### config.mk
export PLATFORM = ihp-sg13g2
export DESIGN_NAME = uart_tx_fifo_flat
export DESIGN_NICKNAME = d
export VERILOG_FILES = /design/src/rtl/uart_tx_fifo_if.sv /design/src/rtl/uart_tx_fifo.sv /design/src/flat_wrapper.sv
export SDC_FILE = /design/constraint.sdc
export NUM_CORES = 1
export LEC_CHECK = 0
export BUFFER_PORTS_ARGS = -buffer_cell sg13g2_buf_4
export CAP_MARGIN = 20
export CORE_ASPECT_RATIO = 0.8
export CORE_MARGIN = 17
export CORE_UTILIZATION = 55
export CTS_CLUSTER_DIAMETER = 40
export DETAILED_ROUTE_END_ITERATION = 7
export PLACE_DENSITY = 0.76
export SYNTH_ARGS = -nofsm -noshare
export SYNTH_HDL_FRONTEND = slang
export SYNTH_SLANG_ARGS = --single-unit
### constraint.sdc
create_clock -name tx_clk -period 1.53 [get_ports tx_clk]
set_clock_uncertainty 0.2 [all_clocks]
set_input_delay 0.153 -clock tx_clk [delete_from_list [all_inputs] [get_ports tx_clk]]
set_output_delay 0.153 -clock tx_clk [all_outputs]
set_load 0.1 [all_outputs]
### src/rtl/uart_tx_fifo_if.sv
// Byte handshake between a producer and the UART transmitter's input FIFO.
interface uart_tx_if;
   logic [7:0] tx_data;
   logic       tx_valid;
   logic       tx_ready;

   modport master (output tx_data, output tx_valid, input tx_ready);
   modport slave  (input tx_data, input tx_valid, output tx_ready);
endinterface

### src/rtl/uart_tx_fifo.sv
// 8N1 UART transmitter (LSB first, CLKS_PER_BIT clocks per bit) fed by a
// small byte FIFO; frames go out back-to-back with a one-cycle idle gap.
module uart_tx_fifo #(
   parameter int CLKS_PER_BIT = 16,
   parameter int FIFO_DEPTH   = 4
) (
   input  logic                        tx_clk,
   input  logic                        tx_rst_n,
   input  logic                        tx_en,
   uart_tx_if.slave                    bus,
   output logic                        tx_out,
   output logic                        tx_busy,
   output logic                        tx_done,
   output logic [$clog2(FIFO_DEPTH):0] tx_level
);

   localparam int CNT_W = (CLKS_PER_BIT > 1) ? $clog2(CLKS_PER_BIT) : 1;
   localparam int PTR_W = $clog2(FIFO_DEPTH);
   localparam int LVL_W = PTR_W + 1;
   localparam logic [CNT_W-1:0] CNT_LAST = CNT_W'(CLKS_PER_BIT - 1);
   localparam logic [LVL_W-1:0] LVL_FULL = LVL_W'(FIFO_DEPTH);

   typedef enum logic [1:0] {IDLE, START, DATA, STOP} state_t;

   logic [7:0]       mem [FIFO_DEPTH];
   logic [PTR_W-1:0] wr_ptr, rd_ptr;
   logic             ready_q;
   logic             full, empty, wr, pop;

   state_t           state_q, state_d;
   logic [CNT_W-1:0] cnt_q, cnt_d;
   logic [2:0]       bit_q, bit_d;
   logic [7:0]       shift_q, shift_d;
   logic             out_d, busy_d, done_d;

   assign full         = (tx_level == LVL_FULL);
   assign empty        = (tx_level == '0);
   assign bus.tx_ready = ready_q;
   // A pop in the same cycle frees the slot, so a write into a full FIFO is kept.
   assign wr = tx_en && bus.tx_valid && ready_q && (!full || pop);

   always_ff @(posedge tx_clk) begin
      if (wr) mem[wr_ptr] <= bus.tx_data;
   end

   always_ff @(posedge tx_clk or negedge tx_rst_n) begin
      if (!tx_rst_n) begin
         wr_ptr   <= '0;
         rd_ptr   <= '0;
         tx_level <= '0;
         ready_q  <= 1'b0;
      end else if (!tx_en) begin
         wr_ptr   <= '0;
         rd_ptr   <= '0;
         tx_level <= '0;
         ready_q  <= 1'b0;
      end else begin
         if (wr)  wr_ptr <= wr_ptr + PTR_W'(1);
         if (pop) rd_ptr <= rd_ptr + PTR_W'(1);
         case ({wr, pop})
            2'b10:   tx_level <= tx_level + LVL_W'(1);
            2'b01:   tx_level <= tx_level - LVL_W'(1);
            default: tx_level <= tx_level;
         endcase
         ready_q <= !full;
      end
   end

   always_ff @(posedge tx_clk or negedge tx_rst_n) begin
      if (!tx_rst_n) begin
         state_q <= IDLE;
         cnt_q   <= '0;
         bit_q   <= '0;
         tx_out  <= 1'b1;
         tx_busy <= 1'b0;
         tx_done <= 1'b0;
      end else begin
         state_q <= state_d;
         cnt_q   <= cnt_d;
         bit_q   <= bit_d;
         tx_out  <= out_d;
         tx_busy <= busy_d;
         tx_done <= done_d;
      end
   end

   always_ff @(posedge tx_clk) begin
      shift_q <= shift_d;
   end

   always_comb begin
      state_d = state_q;
      cnt_d   = cnt_q;
      bit_d   = bit_q;
      shift_d = shift_q;
      out_d   = tx_out;
      busy_d  = tx_busy;
      done_d  = 1'b0;
      pop     = 1'b0;
      if (!tx_en) begin
         state_d = IDLE;
         cnt_d   = '0;
         bit_d   = '0;
         out_d   = 1'b1;
         busy_d  = 1'b0;
      end else begin
         case (state_q)
            IDLE: begin
               out_d  = 1'b1;
               busy_d = 1'b0;
               if (!empty) begin
                  pop     = 1'b1;
                  shift_d = mem[rd_ptr];
                  cnt_d   = '0;
                  out_d   = 1'b0;
                  busy_d  = 1'b1;
                  state_d = START;
               end
            end
            START: begin
               if (cnt_q == CNT_LAST) begin
                  cnt_d   = '0;
                  bit_d   = '0;
                  out_d   = shift_q[0];
                  state_d = DATA;
               end else begin
                  cnt_d = cnt_q + CNT_W'(1);
               end
            end
            DATA: begin
               if (cnt_q == CNT_LAST) begin
                  cnt_d = '0;
                  if (bit_q == 3'd7) begin
                     out_d   = 1'b1;
                     state_d = STOP;
                  end else begin
                     shift_d = shift_q >> 1;
                     out_d   = shift_q[1];
                     bit_d   = bit_q + 3'd1;
                  end
               end else begin
                  cnt_d = cnt_q + CNT_W'(1);
               end
            end
            STOP: begin
               if (cnt_q == CNT_LAST) begin
                  cnt_d   = '0;
                  done_d  = 1'b1;
                  busy_d  = 1'b0;
                  state_d = IDLE;
               end else begin
                  cnt_d = cnt_q + CNT_W'(1);
               end
            end
            default: begin
               state_d = IDLE;
               cnt_d   = '0;
               out_d   = 1'b1;
               busy_d  = 1'b0;
            end
         endcase
      end
   end

endmodule

### src/flat_wrapper.sv
// flat-port wrapper written by rule: the top's interface ports become plain ports
module uart_tx_fifo_flat 
#(
   parameter int CLKS_PER_BIT = 16,
   parameter int FIFO_DEPTH   = 4
)
  (tx_clk, tx_rst_n, tx_en, tx_out, tx_busy, tx_done, tx_level, bus_tx_data, bus_tx_valid, bus_tx_ready);
  uart_tx_if bus_i ();
  input  logic tx_clk;
  input  logic tx_rst_n;
  input  logic tx_en;
  output logic tx_out;
  output logic tx_busy;
  output logic tx_done;
  output logic [$clog2(FIFO_DEPTH):0] tx_level;
  input wire logic [$bits(bus_i.tx_data)-1:0] bus_tx_data;
  input wire logic [$bits(bus_i.tx_valid)-1:0] bus_tx_valid;
  output wire logic [$bits(bus_i.tx_ready)-1:0] bus_tx_ready;
  assign bus_i.tx_data = bus_tx_data;
  assign bus_i.tx_valid = bus_tx_valid;
  assign bus_tx_ready = bus_i.tx_ready;
  uart_tx_fifo #(.CLKS_PER_BIT(CLKS_PER_BIT), .FIFO_DEPTH(FIFO_DEPTH)) u_core (.tx_clk(tx_clk), .tx_rst_n(tx_rst_n), .tx_en(tx_en), .bus(bus_i), .tx_out(tx_out), .tx_busy(tx_busy), .tx_done(tx_done), .tx_level(tx_level));
endmodule
==> impl_metrics.yaml, run 1 <==
route:
  vias: 1968
  drtAntennaViolNets: 0
  drt_pass1_iterations: 4
  totalWireLength_mm: 8.136
  vias_per_cell: 5.655
  drcViolationCount: 0
  wire_per_inst_um: 23.38
  drt_iter0_drc: 118
yosys:
  synth_top_cell_by_area: "dfrbpq_1"
  ys_types: 32
  ys_ff_latch: 60
  synth.area.top_cells: "dfrbpq_1, mux2_1, mux4_1"
  netlist_area_mm2: 0.005385
  synth_top_area_share_pct: 54.58
  ys.warnings.count: 1
  synth_ff_type: "dfrbpq_1"
  synth-seq-area-share_pct: 54.58
  syn_area_per_cell_um2: 22.16
  syn_inst: 243
  synth_most_common_cell: "dfrbpq_1"
  synthTopCellsByCount: "dfrbpq_1, mux2_1, nand2_1"
global_routing:
  antenna_found_initial: 0
  grt_pass1_wl_mm: 13.37
  gr-total-overflow: 0
  first_global_vias: 2175
  grt_usage_pct: 6.654
  grt_max_degree: 17
placement:
  dp_hpwl_mm: 5.696
  portBuffers: 18
  routabilityCongestion: 0.4537
floorplanning:
  ioPinCount: 19
  die_x_um: 144.6
  start_util_pct: 58.91
  nWellTaps: 0
  die_y_um: 122.5
  die_area_mm2: 0.01772
  rows: 22
  core-area_mm2: 0.009141
cts:
  cts-buffers-inserted: 17
  clk_pin_slew_worst_paths_ns: 0.03
  clkLatencyLatePin_ns: 0.33
  cts_tree: "done"
  cts_sinks: 60
  clock-root-buffer: "buf_4"
  cts-htree-levels: 4
  clock_path_buffers: 2
setup_path:
  crit_slowest_cell: "dlygate4sd3_1"
  start_kind: "input pin"
  path_buf_inv: 2
  crit_chain: "dlygate4sd3_1 > buf_4 > nand3_1 > a21oi_2 > and3_1 > mux2_1"
  crit_path_max_fanout: 8
  end_kind: "flip-flop"
  critical_path_required_ns: 1.54
  critical_path_class: "in -> reg"
  worstPathArrival_ns: 1.41
  cp_slowest_stage_delay_ns: 0.35
  path_delay_family: "buffers and inverters"
sta:
  finalCriticalPeriod_ns: 1.401
  hold_violations: 0
  rsz0062_at_grt: "no"
  drv_slew: 0
  relSlewSlack_pct: 86.67
  period_share_pct: 91.60
  finalSetupViolations: 0
  tightestPinTransition_ns: 0.3343
  drv_fanout: 1
  timing.fmax_mhz: 713.6
  finalSetupTns_ns: 0
run_status:
  status: "finished with violations"
  violations: "fanout limit"
layout:
  drive_gt1_share_pct: 14.37
  area_growth_pct: 22.07
  seq_area_mm2: 0.002947
  antennaDiodeCount: 0
  multiInputGateArea_mm2: 0.002221
  fillerInstances: 379
  fin_nets: 347
pwr:
  total_power_mw: 4.347
  power.density_mw_per_mm2: 661.3
  power.leakage_nw: 211.2
  ir_drop_uv: 5359
run:
  drv_cap: 0
worst_hold_path:
  hp-class: "reg -> reg"
==> path summary, 6_finish.rpt <==
check | cells past startpoint | endpoint | start | slack, ns
max in group asynchronous | 3 | u_core.wr_ptr[1]$_DFFE_PN0P_ | tx_rst_n | 0.63
min in group asynchronous | 2 | u_core.bus.tx_ready$_DFF_PN0_ | tx_rst_n | 0.20
worst max-delay path | 6 | u_core.mem[3][6]$_DFFE_PP_ | tx_en | 0.13
worst max register to register | 6 | u_core.mem[1][2]$_DFFE_PP_ | u_core.tx_level[2]$_DFFE_PN0P_ | 0.14
worst min-delay path | 2 | u_core.tx_out$_DFFE_PN1P_ | u_core.tx_out$_DFFE_PN1P_ | 0.09
worst min register to register | 2 | u_core.tx_out$_DFFE_PN1P_ | u_core.tx_out$_DFFE_PN1P_ | 0.09
==> cells by family after synthesis <==
logic type	share of synthesized area (%)
DFF	54.58
other	0.1348
xor gates and xnor gates	1.887
muxes	21.83
AOI/OAI and AO/OA	5.660
buffers and inverters	4.178
and+or+nand+nor	11.73
==> worst register-to-register path: cells and delay by family (launching register included) <==
family	cells	stage delay, ns
AO/OA/AOI/OAI	1	0.15
buffers and inverters	2	0.27
AND/OR/NAND/NOR	2	0.23
flip-flops	1	0.22
multiplexers	1	0.20
==> cell usage in the layout (no fill, tap or decap), types with 4 or more instances in the layout <==
| cell | netlist | routed |
|---|---|---|
| buf_4 | 4 | 19 |
| o21ai_1 | 15 | 15 |
| nand3_1 | 5 | 5 |
| inv_1 | 4 | 8 |
| a21oi_1 | 8 | 8 |
| nor2_1 | 14 | 14 |
| dfrbpq_2 | 0 | 4 |
| xnor2_1 | 4 | 4 |
| dlygate4sd3_1 | 0 | 11 |
| tiehi | 1 | 40 |
| buf_8 | 2 | 17 |
| buf_1 | 6 | 26 |
| mux4_1 | 8 | 8 |
| nand2_1 | 18 | 18 |
| dfrbpq_1 | 60 | 56 |
| and2_1 | 9 | 9 |
| mux2_1 | 48 | 48 |
==> through the flow <==
stage                     hold slack, ns  cell area [um2]  util, %  setup WS, ns  instances
after floorplan                  0.05001             5675        -        0.1071        282
after global placement           0.08356             5893    64.47        0.1558        305
after detailed placement         0.08026             5893    64.47        0.1184        305
after CTS                        0.08942             6566    71.83       0.05953        348
after global routing              0.1064             6574    71.91       0.02767        348
final                            0.08803             6574    71.91        0.1286        348
==> power by group <==
part / switching [mW] / total, mW / internal, mW
clock network: 0.465 / 1.34 / 0.874
registers: 0.0940 / 2.53 / 2.44
logic: 0.192 / 0.474 / 0.282
total: 0.751 / 4.35 / 3.60
==> layer usage <==
layer / GRT usage [%] / wire length, um / vias up
Metal1: - / - / 1084
Metal2: 15.58 / 4273 / 862
Metal3: 11.49 / 3772 / 19
Metal4: 0 / 61 / 3
Metal5: 0 / 29 / -
==> registers in the layout, summed over array words and instances (netlist names) <==
register and flops:
u_core.tx_out 1, u_core.rd_ptr 2, u_core.tx_done 1, u_core.mem 32, u_core.cnt_q 4, u_core.shift_q 8, u_core.bit_q 3, u_core.bus.tx_ready 1
u_core.state_q 2, u_core.tx_level 3, u_core.tx_busy 1, u_core.wr_ptr 2
==> final cells by class <==
class	instances	share of cell area [%]
multi-input cells	164	33.78
inverters	4	0.3312
clock buffers	28	7.176
clock inverters	4	0.3312
tie cells	40	4.416
repair buffers	48	9.136
flip-flops and latches	60	44.82
==> timing repair <==
item	in CTS	in global routing
hold buffers	11	0
setup endpoints to repair	0	8
gates resized for setup	0	1
setup buffers	0	0
hold endpoints to repair	50	0
No activity file was read; power rests on OpenSTA's default activity.
==> run 2: changes to the inputs <==
CORE_UTILIZATION = 50   (was 55)
PLACE_DENSITY = 0.7   (was 0.76)
==> impl_metrics.yaml, run 2 (synthesized netlist as in run 1, its figures left out) <==
run_status:
  status: "finished with violations"
  violations: "fanout limit"
pwr:
  ir_drop_uv: 12620
  power.density_mw_per_mm2: 657.5
  power.leakage_nw: 287.7
  total_power_mw: 4.352
sta:
  hold_violations: 0
  relSlewSlack_pct: 85.97
  fin_ws_ns: 0.06219
  rsz0062_at_grt: "no"
  finalSetupTns_ns: 0
  drv_fanout: 1
  timing.fmax_mhz: 681.3
  finalCriticalPeriod_ns: 1.468
  finalSetupViolations: 0
  tightestPinTransition_ns: 0.3517
  period_share_pct: 95.93
  drv_slew: 0
layout:
  drive_gt1_share_pct: 14.16
  largest_registers: "u_core.mem (32), u_core.shift_q (8), u_core.cnt_q (4)"
  largest_register_ffs: 32
  regMostFlops: "u_core.mem"
  antennaDiodeCount: 0
  final_cell_mix: "dfrbpq_1, mux2_1, tiehi, buf_1, buf_4"
  fin_nets: 352
  fin_util_pct: 63.07
  final_common_cell: "dfrbpq_1"
  fillerInstances: 511
  finish.instance_area_mm2: 0.006619
  area_growth_pct: 22.91
global_routing:
  grt_pass1_wl_mm: 13.44
  antenna_found_initial: 0
  gr-total-overflow: 0
  grt_usage_pct: 6.509
  grt_max_degree: 17
  first_global_vias: 2229
setup_path:
  end_kind: "flip-flop"
  start_kind: "input pin"
  crit_chain: "dlygate4sd3_1 > buf_4 > nand3_1 > a21oi_2 > buf_1 > and3_1 > buf_2 > mux2_1"
  worstPathArrival_ns: 1.48
  critical_path_required_ns: 1.54
  critical_path_class: "in -> reg"
  reg2reg_setup_slack_ns: 0.11
  cp_slowest_stage_delay_ns: 0.35
  crit_slowest_cell: "dlygate4sd3_1"
  crit_path_max_fanout: 8
cts:
  cts_tree: "done"
  clock-root-buffer: "buf_4"
  clock_path_buffers: 2
  cts-buffers-inserted: 17
  cts_sinks: 60
  clkLatencyLatePin_ns: 0.33
  cts-htree-levels: 4
  cts-resized-gates: 0
  clk_pin_slew_worst_paths_ns: 0.03
floorplanning:
  start_util_pct: 51.31
  die_y_um: 126.8
  die_x_um: 150.0
  rows: 24
  die_area_mm2: 0.01903
  ioPinCount: 19
  nWellTaps: 0
  core-area_mm2: 0.01049
placement:
  routabilityCongestion: 0.4532
  dp_hpwl_mm: 5.771
  placed_area_mm2: 0.005946
  pre_cts_ws_ns: 0.1070
  portBuffers: 18
route:
  wire_per_inst_um: 23.42
  vias_per_cell: 5.646
  totalWireLength_mm: 8.267
  drt_pass1_iterations: 4
  drt_iter0_drc: 80
  drcViolationCount: 0
  drtAntennaViolNets: 0
  vias: 1993
run:
  drv_cap: 0
worst_hold_path:
  hp-class: "reg -> reg"
run 2: per-stage QoR:
step                      instances  hold WS [ns]
after floorplan                 282       0.05001
after global placement          310       0.08460
after detailed placement        310       0.09112
after CTS                       353       0.09977
after global routing            353        0.1171
final                           353       0.09709
run 2: cell type report:
type	instances	area (um2)	share of cell area, %
multi-input cells	164	2214	33.44
clock buffers	28	471.7	7.127
flip-flops and latches	60	2947	44.52
inverters	4	21.77	0.3289
clock inverters	4	21.77	0.3289
tie cells	40	290.3	4.386
repair buffers	53	653.2	9.868
run 2: worst paths after layout:
path                                                     start                           to  cells after the start
min in group asynchronous                             tx_rst_n  u_core.bit_q[2]$_DFFE_PN0P_                      2
worst max register to register  u_core.tx_level[2]$_DFFE_PN0P_   u_core.mem[1][4]$_DFFE_PP_                      7
worst min register to register       u_core.tx_out$_DFFE_PN1P_    u_core.tx_out$_DFFE_PN1P_                      2
worst min-delay path                 u_core.tx_out$_DFFE_PN1P_    u_core.tx_out$_DFFE_PN1P_                      2
max in group asynchronous                             tx_rst_n  u_core.cnt_q[0]$_DFFE_PN0P_                      3
worst max-delay path                                     tx_en   u_core.mem[3][5]$_DFFE_PP_                      8
run 2: repair_timing:
action,CTS,global route
endpoints found under the hold margin,51,0
setup buffers,0,0
setup endpoints to repair,0,0
hold buffers,11,0
run 2: worst max-delay path: cells and delay by family:
family	cells	cell delay (ns)
AND/OR/NAND/NOR	2	0.26
multiplexers	1	0.21
AO/OA/AOI/OAI	1	0.09
buffers and inverters	4	0.76
run 2: routing by layer:
metal   vias up  wire length, um  GRT usage (%)
Metal1     1089                -              -
Metal3       16             3816          11.01
Metal5        -                0              0
Metal4        0               58              0
Metal2      888             4391          15.49
run 2: power breakdown:
part	total [mW]	switching, mW	internal (mW)
Combinational	0.479	0.195	0.285
Sequential	2.53	0.0865	2.44
Clock	1.35	0.472	0.875
Total	4.35	0.753	3.60
==> run 3: changes to the inputs <==
CORE_UTILIZATION = 61   (was 50)
PLACE_DENSITY = 0.83   (was 0.7)
clock period = 1.8 ns   (was 1.53 ns; I/O delays follow)
==> impl_metrics.yaml, run 3 (synthesized netlist as in run 1, its figures left out) <==
run_status:
  status: "finished with violations"
  violations: "fanout limit"
setup_path:
  start_kind: "flip-flop"
  critical_path_class: "reg -> reg"
  end_kind: "flip-flop"
  reg2reg_setup_slack_ns: 0.24
  rr_startpoint: "u_core.tx_level[2]$_DFFE_PN0P_"
  critPathLaunch: "u_core.tx_level[2]$_DFFE_PN0P_"
  critical_path_required_ns: 1.80
  r2r.worst_path.cells: 7
  r2r-end: "u_core.mem[1][2]$_DFFE_PP_"
  worstPathArrival_ns: 1.56
  cp-endpoint: "u_core.mem[1][2]$_DFFE_PP_"
  crit_path_max_fanout: 8
floorplanning:
  nWellTaps: 0
  die_x_um: 139.1
  rows: 21
  start_util_pct: 64.83
  die_area_mm2: 0.01641
  core-area_mm2: 0.008306
  die_y_um: 118.0
  ioPinCount: 19
global_routing:
  antenna_found_initial: 0
  first_global_vias: 2147
  grt_pass1_wl_mm: 13.56
  gr-total-overflow: 0
  grt_max_degree: 17
  grt_usage_pct: 7.476
placement:
  portBuffers: 18
  routabilityCongestion: 0.4556
  dp_hpwl_mm: 5.745
  placed_area_mm2: 0.005846
  pre_cts_ws_ns: 0.2863
cts:
  cts_sinks: 60
  cts-resized-gates: 0
  post-cts-setup-buffer-count: 0
  clock-root-buffer: "buf_4"
  cts-buffers-inserted: 17
  clk_pin_slew_worst_paths_ns: 0.03
  clkLatencyLatePin_ns: 0.32
  cts-htree-levels: 4
  cts_tree: "done"
  clock_path_buffers: 2
layout:
  finish.instance_area_mm2: 0.006439
  drive_gt1_share_pct: 12.87
  largest_register_ffs: 32
  regMostFlops: "u_core.mem"
  largest_registers: "u_core.mem (32), u_core.shift_q (8), u_core.cnt_q (4)"
  area_growth_pct: 19.58
  fin_nets: 344
  final_common_cell: "dfrbpq_1"
  final_cell_mix: "dfrbpq_1, mux2_1, tiehi, buf_4, nand2_1"
  antennaDiodeCount: 0
route:
  totalWireLength_mm: 8.200
  vias_per_cell: 5.901
  metal2_length_mm: 4.468
  drtAntennaViolNets: 0
  metal3_length_mm: 3.597
  drcViolationCount: 0
  wire_per_inst_um: 24.55
  route.metal4.wl_um: 134
  drt_iter0_drc: 95
  drt_pass1_iterations: 4
  vias: 1971
sta:
  tightestPinTransition_ns: 0.5065
  finalSetupViolations: 0
  relSlewSlack_pct: 79.80
  finalCriticalPeriod_ns: 1.558
  period_share_pct: 86.57
  drv_fanout: 1
  timing.fmax_mhz: 641.8
  fin_ws_ns: 0.2418
  finalSetupTns_ns: 0
  hold_violations: 0
  drv_slew: 0
  rsz0062_at_grt: "no"
run:
  drv_cap: 0
pwr:
  ir_drop_uv: 4718
  power.leakage_nw: 166.6
  total_power_mw: 3.599
  power.density_mw_per_mm2: 559.0
worst_hold_path:
  hp-class: "reg -> reg"
==> run 3: changes by cell type in the layout (fill, tap and decap cells not counted), sizes merged <==
| cell | before | now |
|---|---|---|
| buf | 70 | 51 |
==> run 3: worst min path at each step <==
| stage | from | to | slack, ns | depth (start not counted) |
|---|---|---|---|---|
| floorplan | u_core.tx_out$_DFFE_PN1P_ | u_core.tx_out$_DFFE_PN1P_ | 0.07 | 2 |
| global placement | u_core.tx_out$_DFFE_PN1P_ | u_core.tx_out$_DFFE_PN1P_ | 0.08 | 2 |
| detailed placement | u_core.tx_out$_DFFE_PN1P_ | u_core.tx_out$_DFFE_PN1P_ | 0.08 | 2 |
| CTS | u_core.tx_out$_DFFE_PN1P_ | u_core.tx_out$_DFFE_PN1P_ | 0.09 | 2 |
| global route | u_core.tx_out$_DFFE_PN1P_ | u_core.tx_out$_DFFE_PN1P_ | 0.12 | 2 |
| finish | u_core.tx_out$_DFFE_PN1P_ | u_core.tx_out$_DFFE_PN1P_ | 0.09 | 2 |
==> run 3: final cells by class <==
| cell class | count | area [um2] |
|---|---|---|
| Inverter | 4 | 21.77 |
| Fill cell | 311 | 1867 |
| Tie cell | 40 | 290.3 |
| Multi-Input combinational cell | 164 | 2214 |
| Clock inverter | 4 | 21.77 |
| Sequential cell | 60 | 2939 |
| Clock buffer | 17 | 391.9 |
| Timing Repair Buffer | 45 | 560.7 |
==> run 3: repair_timing <==
action / 4_1_cts / 5_1_grt
endpoints found under the hold margin: 51 / 0
hold buffers: 11 / 0
setup endpoints to repair: 0 / 0
==> run 3: per-stage QoR <==
step	hold WS (ns)	instances	utilization, %
final	0.08950	334	77.52
after global routing	0.1192	334	77.52
after CTS	0.09304	334	77.52
after detailed placement	0.08472	302	70.38
after global placement	0.08104	302	70.38
after floorplan	0.06670	282	-
==> run 3: where the power goes <==
group / internal (mW) / switching [mW]
registers: 2.07 / 0.0800
logic: 0.236 / 0.169
clock network: 0.674 / 0.368
==> run 3: worst max-delay path, stage by stage (launching register included) <==
cell      delay [ns]
dfrbpq_1        0.24
inv_1           0.09
nor3_1          0.21
a21oi_2         0.11
buf_1           0.14
nand3b_1        0.08
buf_2           0.18
mux2_1          0.19
==> run 3: metal layers <==
layer	up-vias	share of wire, %	global-route usage, %
Metal3	31	44	12.13
Metal1	1058	-	-
Metal5	-	0	0
Metal2	882	54	18.54
Metal4	0	1.6	0.02857
